File: config.mk
export PLATFORM = asap7
export DESIGN_NAME = wiener_multi_channel
export DESIGN_NICKNAME = d
export VERILOG_FILES = /design/src/rtl/wiener_multi_channel.sv
export SDC_FILE = /design/constraint.sdc
export NUM_CORES = 2
export LEC_CHECK = 0
export BUFFER_PORTS_ARGS = -buffer_cell BUFx2_ASAP7_75t_R
export CORE_MARGIN = 2.5
export CORE_UTILIZATION = 49
export CORNER = WC
export CTS_BUF_LIST = BUFx16f_ASAP7_75t_R
export DETAILED_ROUTE_END_ITERATION = 16
export PLACE_DENSITY_LB_ADDON = 0.08
export RECOVER_POWER = 25
export SLEW_MARGIN = 5
export SYNTH_ARGS = -nofsm -noshare
export SYNTH_HDL_FRONTEND = slang
export SYNTH_SLANG_ARGS = --single-unit
File: constraint.sdc
# times in ps, capacitances in fF
create_clock -name clk -period 6440 [get_ports clk]
set_input_delay 644 -clock clk [delete_from_list [all_inputs] [get_ports clk]]
set_output_delay 644 -clock clk [all_outputs]
set_load 3 [all_outputs]
File: src/rtl/wiener_multi_channel.sv
`default_nettype none
// ============================================================================
// wiener_multi_channel: N-channel block-adaptive Wiener filter. Buffers a block,
// derives per-channel gain from block statistics, replays the block filtered.
// Optional feature macro: WIENER_BYPASS_EN (adds bypass input, forces unity gain).
// Revision: 1.0
// ============================================================================
module wiener_multi_channel #(
  parameter int DATA_WIDTH    = 8,
  parameter int NUM_CHANNELS  = 3,
  parameter int TOTAL_SAMPLES = 64,
  parameter int GAIN_BITS     = 8
) (
  input  logic                                 clk,
  input  logic                                 rst,
  input  logic                                 frame_start,
  input  logic                                 in_valid,
  output logic                                 in_ready,
  input  logic [NUM_CHANNELS*DATA_WIDTH-1:0]   in_data,
  input  logic [NUM_CHANNELS*2*DATA_WIDTH-1:0] noise_variance,
`ifdef WIENER_BYPASS_EN
  input  logic                                 bypass,
`endif
  output logic                                 out_valid,
  input  logic                                 out_ready,
  output logic [NUM_CHANNELS*DATA_WIDTH-1:0]   out_data,
  output logic                                 out_last,
  output logic [31:0]                          block_count,
  output logic                                 busy
);
  localparam int LOG2_S = $clog2(TOTAL_SAMPLES);
  localparam int SW     = DATA_WIDTH + LOG2_S;
  localparam int QW     = 2*DATA_WIDTH + LOG2_S;
  localparam int VW     = 2*DATA_WIDTH;
  localparam int GW     = GAIN_BITS + 1;
  localparam int CW     = $clog2(GW) + 1;
  localparam int PW     = GW + DATA_WIDTH + 2;
  localparam int PXW    = NUM_CHANNELS*DATA_WIDTH;
  localparam logic [LOG2_S-1:0] LAST_IDX = LOG2_S'(TOTAL_SAMPLES-1);

  typedef enum logic [2:0] {IDLE, COLLECT, STATS, DIVIDE, OUTPUT} state_t;

  state_t            state, next_state;
  logic [LOG2_S-1:0] wr_idx, rd_idx;
  logic [CW-1:0]     div_cnt;
  logic [PXW-1:0]    mem [TOTAL_SAMPLES];
  logic [PXW-1:0]    rd_word;
  logic              accept, last_emit;

  assign accept    = in_valid && in_ready;
  assign last_emit = out_valid && out_ready && (rd_idx == LAST_IDX);
  assign rd_word   = mem[rd_idx];

  always_comb begin
    next_state = state;
    in_ready   = 1'b0;
    out_valid  = 1'b0;
    out_last   = 1'b0;
    busy       = (state != IDLE);
    case (state)
      IDLE: begin
        in_ready = 1'b1;
        if (accept) next_state = COLLECT;
      end
      COLLECT: begin
        in_ready = 1'b1;
        if (accept && wr_idx == LAST_IDX) next_state = STATS;
      end
      STATS:  next_state = DIVIDE;
      DIVIDE: if (div_cnt == CW'(GAIN_BITS)) next_state = OUTPUT;
      OUTPUT: begin
        out_valid = 1'b1;
        out_last  = (rd_idx == LAST_IDX);
        if (last_emit) next_state = IDLE;
      end
      default: next_state = IDLE;
    endcase
  end

  always_ff @(posedge clk or posedge rst) begin
    if (rst) begin
      state       <= IDLE;
      wr_idx      <= '0;
      rd_idx      <= '0;
      div_cnt     <= '0;
      block_count <= '0;
    end else begin
      state <= next_state;
      if (accept) wr_idx <= wr_idx + LOG2_S'(1);
      if (out_valid && out_ready) rd_idx <= rd_idx + LOG2_S'(1);
      if (state == DIVIDE) div_cnt <= div_cnt + CW'(1);
      else                 div_cnt <= '0;
      // A coincident frame_start wins over the completion increment.
      if (frame_start)    block_count <= '0;
      else if (last_emit) block_count <= block_count + 32'd1;
    end
  end

  always_ff @(posedge clk) begin
    if (accept) mem[wr_idx] <= in_data;
  end

`ifdef WIENER_BYPASS_EN
  logic bypass_r;
  always_ff @(posedge clk or posedge rst) begin
    if (rst)                 bypass_r <= 1'b0;
    else if (state == STATS) bypass_r <= bypass;
  end
`endif

  for (genvar c = 0; c < NUM_CHANNELS; c++) begin : g_ch
    logic [SW-1:0]         sum;
    logic [QW-1:0]         sumsq;
    logic [DATA_WIDTH-1:0] mean_r, mean_c, xin, x;
    logic [VW-1:0]         var_r, var_c, ms, msq, noise_c;
    logic [VW:0]           rem;
    logic [GW-1:0]         quot, gain;
    logic                  pos_r;
    logic signed [PW-1:0]  dev, prod, filt;

    assign xin     = in_data[c*DATA_WIDTH +: DATA_WIDTH];
    assign x       = rd_word[c*DATA_WIDTH +: DATA_WIDTH];
    assign noise_c = noise_variance[c*VW +: VW];
    assign mean_c  = sum[SW-1:LOG2_S];
    assign ms      = sumsq[QW-1:LOG2_S];
    assign msq     = VW'(mean_c) * VW'(mean_c);
    assign var_c   = (ms > msq) ? ms - msq : '0;

`ifdef WIENER_BYPASS_EN
    assign gain = bypass_r ? {1'b1, {GAIN_BITS{1'b0}}} : quot;
`else
    assign gain = quot;
`endif

    assign dev  = $signed({{(PW-DATA_WIDTH){1'b0}}, x}) - $signed({{(PW-DATA_WIDTH){1'b0}}, mean_r});
    assign prod = dev * $signed({{(PW-GW){1'b0}}, gain});
    assign filt = $signed({{(PW-DATA_WIDTH){1'b0}}, mean_r}) + (prod >>> GAIN_BITS);

    always_comb begin
      out_data[c*DATA_WIDTH +: DATA_WIDTH] = '0;
      if (out_valid) begin
        if (filt < 0)
          out_data[c*DATA_WIDTH +: DATA_WIDTH] = '0;
        else if (filt > $signed({{(PW-DATA_WIDTH){1'b0}}, {DATA_WIDTH{1'b1}}}))
          out_data[c*DATA_WIDTH +: DATA_WIDTH] = {DATA_WIDTH{1'b1}};
        else
          out_data[c*DATA_WIDTH +: DATA_WIDTH] = filt[DATA_WIDTH-1:0];
      end
    end

    // Restoring division yields one quotient bit per cycle, integer bit first;
    // pos_r masks the var<=noise case (including var=0) to a zero gain.
    always_ff @(posedge clk or posedge rst) begin
      if (rst) begin
        sum    <= '0;
        sumsq  <= '0;
        mean_r <= '0;
        var_r  <= '0;
        pos_r  <= 1'b0;
        rem    <= '0;
        quot   <= '0;
      end else begin
        case (state)
          IDLE, COLLECT: begin
            if (accept) begin
              if (state == IDLE) begin
                sum   <= SW'(xin);
                sumsq <= QW'(VW'(xin) * VW'(xin));
              end else begin
                sum   <= sum + SW'(xin);
                sumsq <= sumsq + QW'(VW'(xin) * VW'(xin));
              end
            end
          end
          STATS: begin
            mean_r <= mean_c;
            var_r  <= var_c;
            pos_r  <= (var_c > noise_c);
            rem    <= (var_c > noise_c) ? {1'b0, var_c - noise_c} : '0;
            quot   <= '0;
          end
          DIVIDE: begin
            if (pos_r && rem >= {1'b0, var_r}) begin
              rem  <= (rem - {1'b0, var_r}) << 1;
              quot <= {quot[GW-2:0], 1'b1};
            end else begin
              rem  <= rem << 1;
              quot <= {quot[GW-2:0], 1'b0};
            end
          end
          default: ;
        endcase
      end
    end
  end

endmodule
`default_nettype wire
======== Word-level counts from Yosys, hierarchy flattened ========
Memory sizes are Yosys's and may differ from the RTL's.
Cells that the tools add are included.
cells by class
  $add $sub $neg .......................... 25
  multiply operators ...................... 9
  $lt $le $gt $ge ......................... 15
  equal/unequal tests ..................... 11
  multiplexer cells ....................... 46
  reductions and logical operators ........ 14
operator list
  operator                                                      count
  subtractor 16 bit                                             9
  case mux 17 bit (2 select lines)                              3
  > comparator 16 bit                                           6
  multiplier 8 x 8 -> 16 bit                                    6
  2-to-1 mux 16 bit                                             6
  2-to-1 mux 8 bit                                              9
  adder 22 x 16 -> 22 bit                                       3
  2-to-1 mux 22 bit                                             3
  2-to-1 mux 32 bit                                             2
  multiplier 9 x 10 -> 19 bit                                   3
  case mux 9 bit (2 select lines)                               3
  >= comparator 17 x 16 -> 1 bit                                3
  2-to-1 mux 17 bit                                             3
  adder 14 x 8 -> 14 bit                                        3
  2-to-1 mux 14 bit                                             3
  adder 9 x 11 -> 12 bit                                        3
  > comparator 12 x 9 -> 1 bit (second input constant)          3
  less-than comparator 12 x 1 -> 1 bit (second input constant)  3
  adder 32 x 1 -> 32 bit (second input constant)                1
  subtractor 8 x 8 -> 9 bit                                     3
  case mux 3 bit (5 select lines)                               1
  adder 6 x 1 -> 6 bit (second input constant)                  2
  equality test 6 bit (second input constant)                   2
  2-to-1 mux 3 bit                                              4
  other kinds (15)                                              33
storage, ports and cells
  register bits after elaboration ......... 313
  memory bits (writable) .................. 1,536
  input port bits ......................... 77
  output and inout bits ................... 60
  logic and storage cells ................. 147
  memories ................................ 1
memory list
  name  depth  width  rd ports  clocked after Yosys merged registers in  wr ports  RTL line  RTL
  mem   64     24     1         0                                        1         46        logic [PXW-1:0] mem [TOTAL_SAMPLES];

======== Depth between registers and ports, before layout ========
An unclocked memory read counts as a cell.
  depth in word-level cells ............... 8
  depth in mapped cells ................... 49
  depth with buffers taken out ............ 43

======== Least setup slack after synthesis ========
Ideal clock, no wire load.
  path type ............................... register to output
  start point ............................. register rd_idx[0]
  end point ............................... output port out_data[12]
  data arrival time ....................... 2,213.4 ps
  required time ........................... 5,796.0 ps
  slack ................................... 3,582.6 ps
  stages on the path, launching flop included .. 45
  path buffers ............................ 5
  path through ............................ DFFASRHQNx1 BUFx3 BUFx3 BUFx2 BUFx2 OA211x2 OA33x2 AOI211x1 NOR2x1 FAx1 AOI211x1 OA31x2 MAJx2 MAJx2 MAJx2 AO21x1 BUFx2 NOR2x1 [... 9 more ...] NOR2x1 FAx1 OA21x2 OA21x2 OA22x2 XNOR2x2 OR2x2 AND3x1 AO21x1 OR4x1 MAJx2 OA21x2 AOI21x1 FAx1 INVx1 AND3x1 AO21x1 OA21x2
on the way
  longest elaborated chain between the ends .. 8
  elaborated cells between the ends (all ways) .. 9
  classes of those cells .................. 2 x add/sub; 1 x mul; 2 x order compare; 3 x mux; 1 x memory
ends and longest elaborated chain
  item                             RTL line  RTL
  start, declared                  44        logic [LOG2_S-1:0] wr_idx, rd_idx;
  start signal, assigned           90        if (out_valid && out_ready) rd_idx <= rd_idx + LOG2_S'(1);
  memory (64 x 24 bit) (*)         --
  subtractor 8 x 8 -> 9 bit (*)    135       assign dev = $signed({{(PW-DATA_WIDTH){1'b0}}, x}) - $signed({{(PW-DATA_WIDTH){1'b0}}, mean_r});
  multiplier 9 x 10 -> 19 bit (*)  136       assign prod = dev * $signed({{(PW-GW){1'b0}}, gain});
  adder 9 x 11 -> 12 bit (*)       137       assign filt = $signed({{(PW-DATA_WIDTH){1'b0}}, mean_r}) + (prod >>> GAIN_BITS);
  > comparator 12 x 9 -> 1 bit     144       else if (filt > $signed({{(PW-DATA_WIDTH){1'b0}}, {DATA_WIDTH{1'b1}}}))
  2-to-1 mux 8 bit                 144
  2-to-1 mux 8 bit (*)             142       if (filt < 0)
  2-to-1 mux 8 bit (*)             141       if (out_valid) begin
  end, declared                    26        output logic [NUM_CHANNELS*DATA_WIDTH-1:0] out_data,
Mark *: on every way between the ends. The rest lies on a longest branch, timed or not.

======== Worst setup path in the final report ========
  start point ............................. register rd_idx[0]
  end point ............................... output port out_data[3]
The elaborated chain is that of the path after synthesis.

==> impl_metrics.env <==
export IMPL_ys_seq_area_frac=0.340
export IMPL_path_class="register to output pin"
export IMPL_reg2reg_slack_ps=3908
export IMPL_r2r_end="block_count[28]$_DFFE_PP0P_"
export IMPL_fin_crit_sh=0.755
export IMPL_yosysMostFrequentCell="AO21x1"
export IMPL_cp_slowest_cell="INVx1"
export IMPL_area_growth_pct=1.40
export IMPL_power_density_nw_per_um2=1050
export IMPL_m3_length_um=20900
export IMPL_cp_depth=46
export IMPL_swShare=0.372
export IMPL_critPathMaxFanout=136
export IMPL_clkSlewWorstSetupHoldPaths_ps=24
export IMPL_maxCapViolations=1
export IMPL_power_frac_seq=0.320
export IMPL_violations="max-capacitance violations, max-slew violations"
export IMPL_yosys_cell_types_count=54
export IMPL_min_path_type="register to register"
export IMPL_preCtsSetupSlack_ps=2958
export IMPL_rsz0062_at_grt="no"
export IMPL_syn_area_um2=1670
export IMPL_ctsHoldBuffers=0
export IMPL_initial_core_util=0.493
export IMPL_drtPass1Iterations=7
export IMPL_io_buffers=136
export IMPL_cp_endpoint="out_data[3]"
export IMPL_seq_area_um2=567
export IMPL_nFillCells=17028
export IMPL_synth_commonest_cells="AO21x1, NOR2x1, DFFHQNx1"
export IMPL_place_gp_congestion=0.584
export IMPL_r2r_start="rd_idx[0]$_DFFE_PP0P_"
export IMPL_finalSetupTns_ps=0
export IMPL_avgSynthCellArea_um2=0.127
export IMPL_run_status="finished, violations left"
export IMPL_critical_path_required_ps=5796
export IMPL_clock_latency_ps=163
export IMPL_ir_drop_v=0.000639
export IMPL_postCtsSetupBuffers=0
export IMPL_postRouteAntennaNets=0
export IMPL_drt_total_wl_um=41800
export IMPL_num_vias=115434
export IMPL_cts_htree_levels=3
export IMPL_critical_path_buf_inv_count=10
export IMPL_cp_common_cell="FAx1"
export IMPL_cts_resized=0
export IMPL_fmax_mhz=206
export IMPL_cp_slowest_stage_delay_ps=890
export IMPL_grt_pass1_wl_um=61000
export IMPL_vias_per_cell=8.54
export IMPL_finalMaxSlewViolations=912
export IMPL_cp_top_family="buffers and inverters"
export IMPL_drive_gt1_frac=0.265
export IMPL_cts_root_buf="BUFx16f"
export IMPL_clk_path_buf_depth=4
export IMPL_dp_hpwl_um=27300
export IMPL_grt_use_total=0.120
export IMPL_synth_area_leaders="DFFHQNx1, AO21x1, NOR2x1"
export IMPL_yosysTopAreaCell="DFFHQNx1"
export IMPL_clkSinkCount=1849
export IMPL_cts_buffers=112
export IMPL_yosys_warnings=1
export IMPL_combPwrFrac=0.565
export IMPL_holdWs_ps=82.7
export IMPL_worst_pin_slew_ps=1779
export IMPL_pwr_share_clk=0.115
export IMPL_grt_max_degree=137
export IMPL_power_leakage_uw=19.7
export IMPL_ys_flop_type="DFFHQNx1"
export IMPL_io_pins=137
export IMPL_grt_pass1_vias=100907
export IMPL_fin_crit_ps=4860
export IMPL_dieArea_um2=4010
export IMPL_hold_viol_final=0
export IMPL_grt_overflow_total=0
export IMPL_synth_top_area_frac=0.269
export IMPL_worstPathArrival_ps=4216
export IMPL_async_flop_share=0.169
export IMPL_antenna_cells=0
export IMPL_hold_path_depth=1
export IMPL_end_kind="output pin"
export IMPL_wl_m4_um=3530
export IMPL_wl_per_cell_um=3.10
export IMPL_worstRegToRegCells=13
export IMPL_die_x_um=63.3
export IMPL_intPower_uw=1090
export IMPL_critPathLaunch="rd_idx[0]$_DFFE_PP0P_"
export IMPL_nets=13155
export IMPL_synth_cells=13123
export IMPL_drt_m2_wl_um=16700
export IMPL_fp_dieH_um=63.3
export IMPL_start_kind="register"
export IMPL_max_slew_margin_rel=-4.56
export IMPL_cts_tree="built"
export IMPL_p_total_uw=1780
export IMPL_remaining_drc_errors=0
export IMPL_row_count=215
export IMPL_setup_viol=0
export IMPL_drtIter0Drc=2759
export IMPL_multi_input_area_um2=975
export IMPL_coreArea_um2=3380
export IMPL_p_switching_uw=661
export IMPL_ys_ff_latch=1849
export IMPL_skew_ps=19.5
export IMPL_fin_ws_ps=1580
## worst reg2reg max path: stages, from the launching register on
cell and delay, ps:
DFFASRHQNx1 177, BUFx2 182, INVx1 930, BUFx2 500
AND5x1 187, NAND2x1 85, AND2x2 68, OR3x1 59
OR2x2 55, OR3x1 86, OR3x1 67, OR2x2 43
NAND2x1 16, OA211x2 41
## power by group through the flow
stage / combinational, µW / clock (µW) / sequential (µW)
2_1_floorplan: 915 / 0 / 558
3_3_place_gp: 987 / 0 / 576
3_5_place_dp: 996 / 0 / 576
4_1_cts: 1000 / 205 / 568
5_1_grt: 1050 / 214 / 576
6_report: 1000 / 204 / 568
## how the worst min path moves through the flow
| stage | start | endpoint | slack [ps] |
|---|---|---|---|
| finish | g_ch[2].rem[16]$_DFFE_PP0P_ | g_ch[2].rem[16]$_DFFE_PP0P_ | 83 |
| global route | g_ch[2].rem[16]$_DFFE_PP0P_ | g_ch[2].rem[16]$_DFFE_PP0P_ | 87 |
| CTS | g_ch[2].rem[16]$_DFFE_PP0P_ | g_ch[2].rem[16]$_DFFE_PP0P_ | 84 |
| detailed placement | g_ch[1].rem[16]$_DFFE_PP0P_ | g_ch[1].rem[16]$_DFFE_PP0P_ | 83 |
| global placement | g_ch[1].rem[16]$_DFFE_PP0P_ | g_ch[1].rem[16]$_DFFE_PP0P_ | 83 |
| floorplan | g_ch[0].rem[16]$_DFFE_PP0P_ | g_ch[0].rem[16]$_DFFE_PP0P_ | 78 |
## layout make-up
cell class                 count  share of cell area
timing repair buffer         358              0.0177
tie                          313             0.00810
clock inverter                84             0.00409
clock buffer                 118              0.0224
sequential                  1849               0.335
multi-input combinational   9191               0.577
inverter                     953              0.0248
tap                          647              0.0112
## state kept, by name, summed over array words and instances, names as in the netlist, 5 cells and up
signal,flops
g_ch.sumsq,66
g_ch.rem,51
mem,1536
g_ch.var_r,48
g_ch.gain,27
g_ch.mean_r,24
div_cnt,5
g_ch.sum,42
rd_idx,6
wr_idx,6
block_count,32
## cell usage in the layout (no fill, tap or decap), drive strengths merged, types with 11 or more instances in the layout
cell / n
MAJ: 306
AOI21: 95
AND2: 662
NOR2: 1850
INV: 1032
OA22: 40
OR4: 100
NAND2: 447
DFFASRHQN: 313
AOI211: 154
NAND3: 13
OAI21: 257
OA211: 478
OR5: 11
AO21: 2234
OA21: 247
AND4: 60
OR2: 377
OA33: 27
OA221: 32
DFFHQN: 1536
OAI22: 58
AO211: 11
BUF: 476
AOI22: 23
AO221: 114
AO22: 19
AND5: 12
AO32: 64
OR3: 267
TIEHI: 313
XOR2: 171
XNOR2: 477
FA: 300
AND3: 240
## through the flow
step           std cells  utilization  area (µm²)
2_1_floorplan      13435            -        1680
3_3_place_gp       13309        0.487        1650
3_5_place_dp       13309        0.487        1650
4_1_cts            13511        0.500        1690
5_1_grt            13513        0.500        1690
6_report           13513        0.500        1690
## kinds of logic (layout without fill, tap and decap cells)
group | after synthesis | count (layout) | synth area share
adders and majority gates | 606 | 606 | 0.0608
AOI/OAI and AO/OA | 3889 | 3889 | 0.246
xor gates and xnor gates | 648 | 648 | 0.0624
buffers and inverters | 2082 | 1513 | 0.0754
and+or+nand+nor | 4048 | 4048 | 0.215
DFF | 1849 | 1849 | 0.340
other | 1 | 313 | 0.0000262
## layer usage
metal,vias up,global-route usage,share of wire
M1,42226,-,-
M2,66753,0.290,0.40
M3,6001,0.253,0.50
M4,452,0.0197,0.084
M5,2,0.0151,0.018
M6,0,0,0.000024
M7,-,0,0
Note: power is estimated with default switching activity, not from simulation.
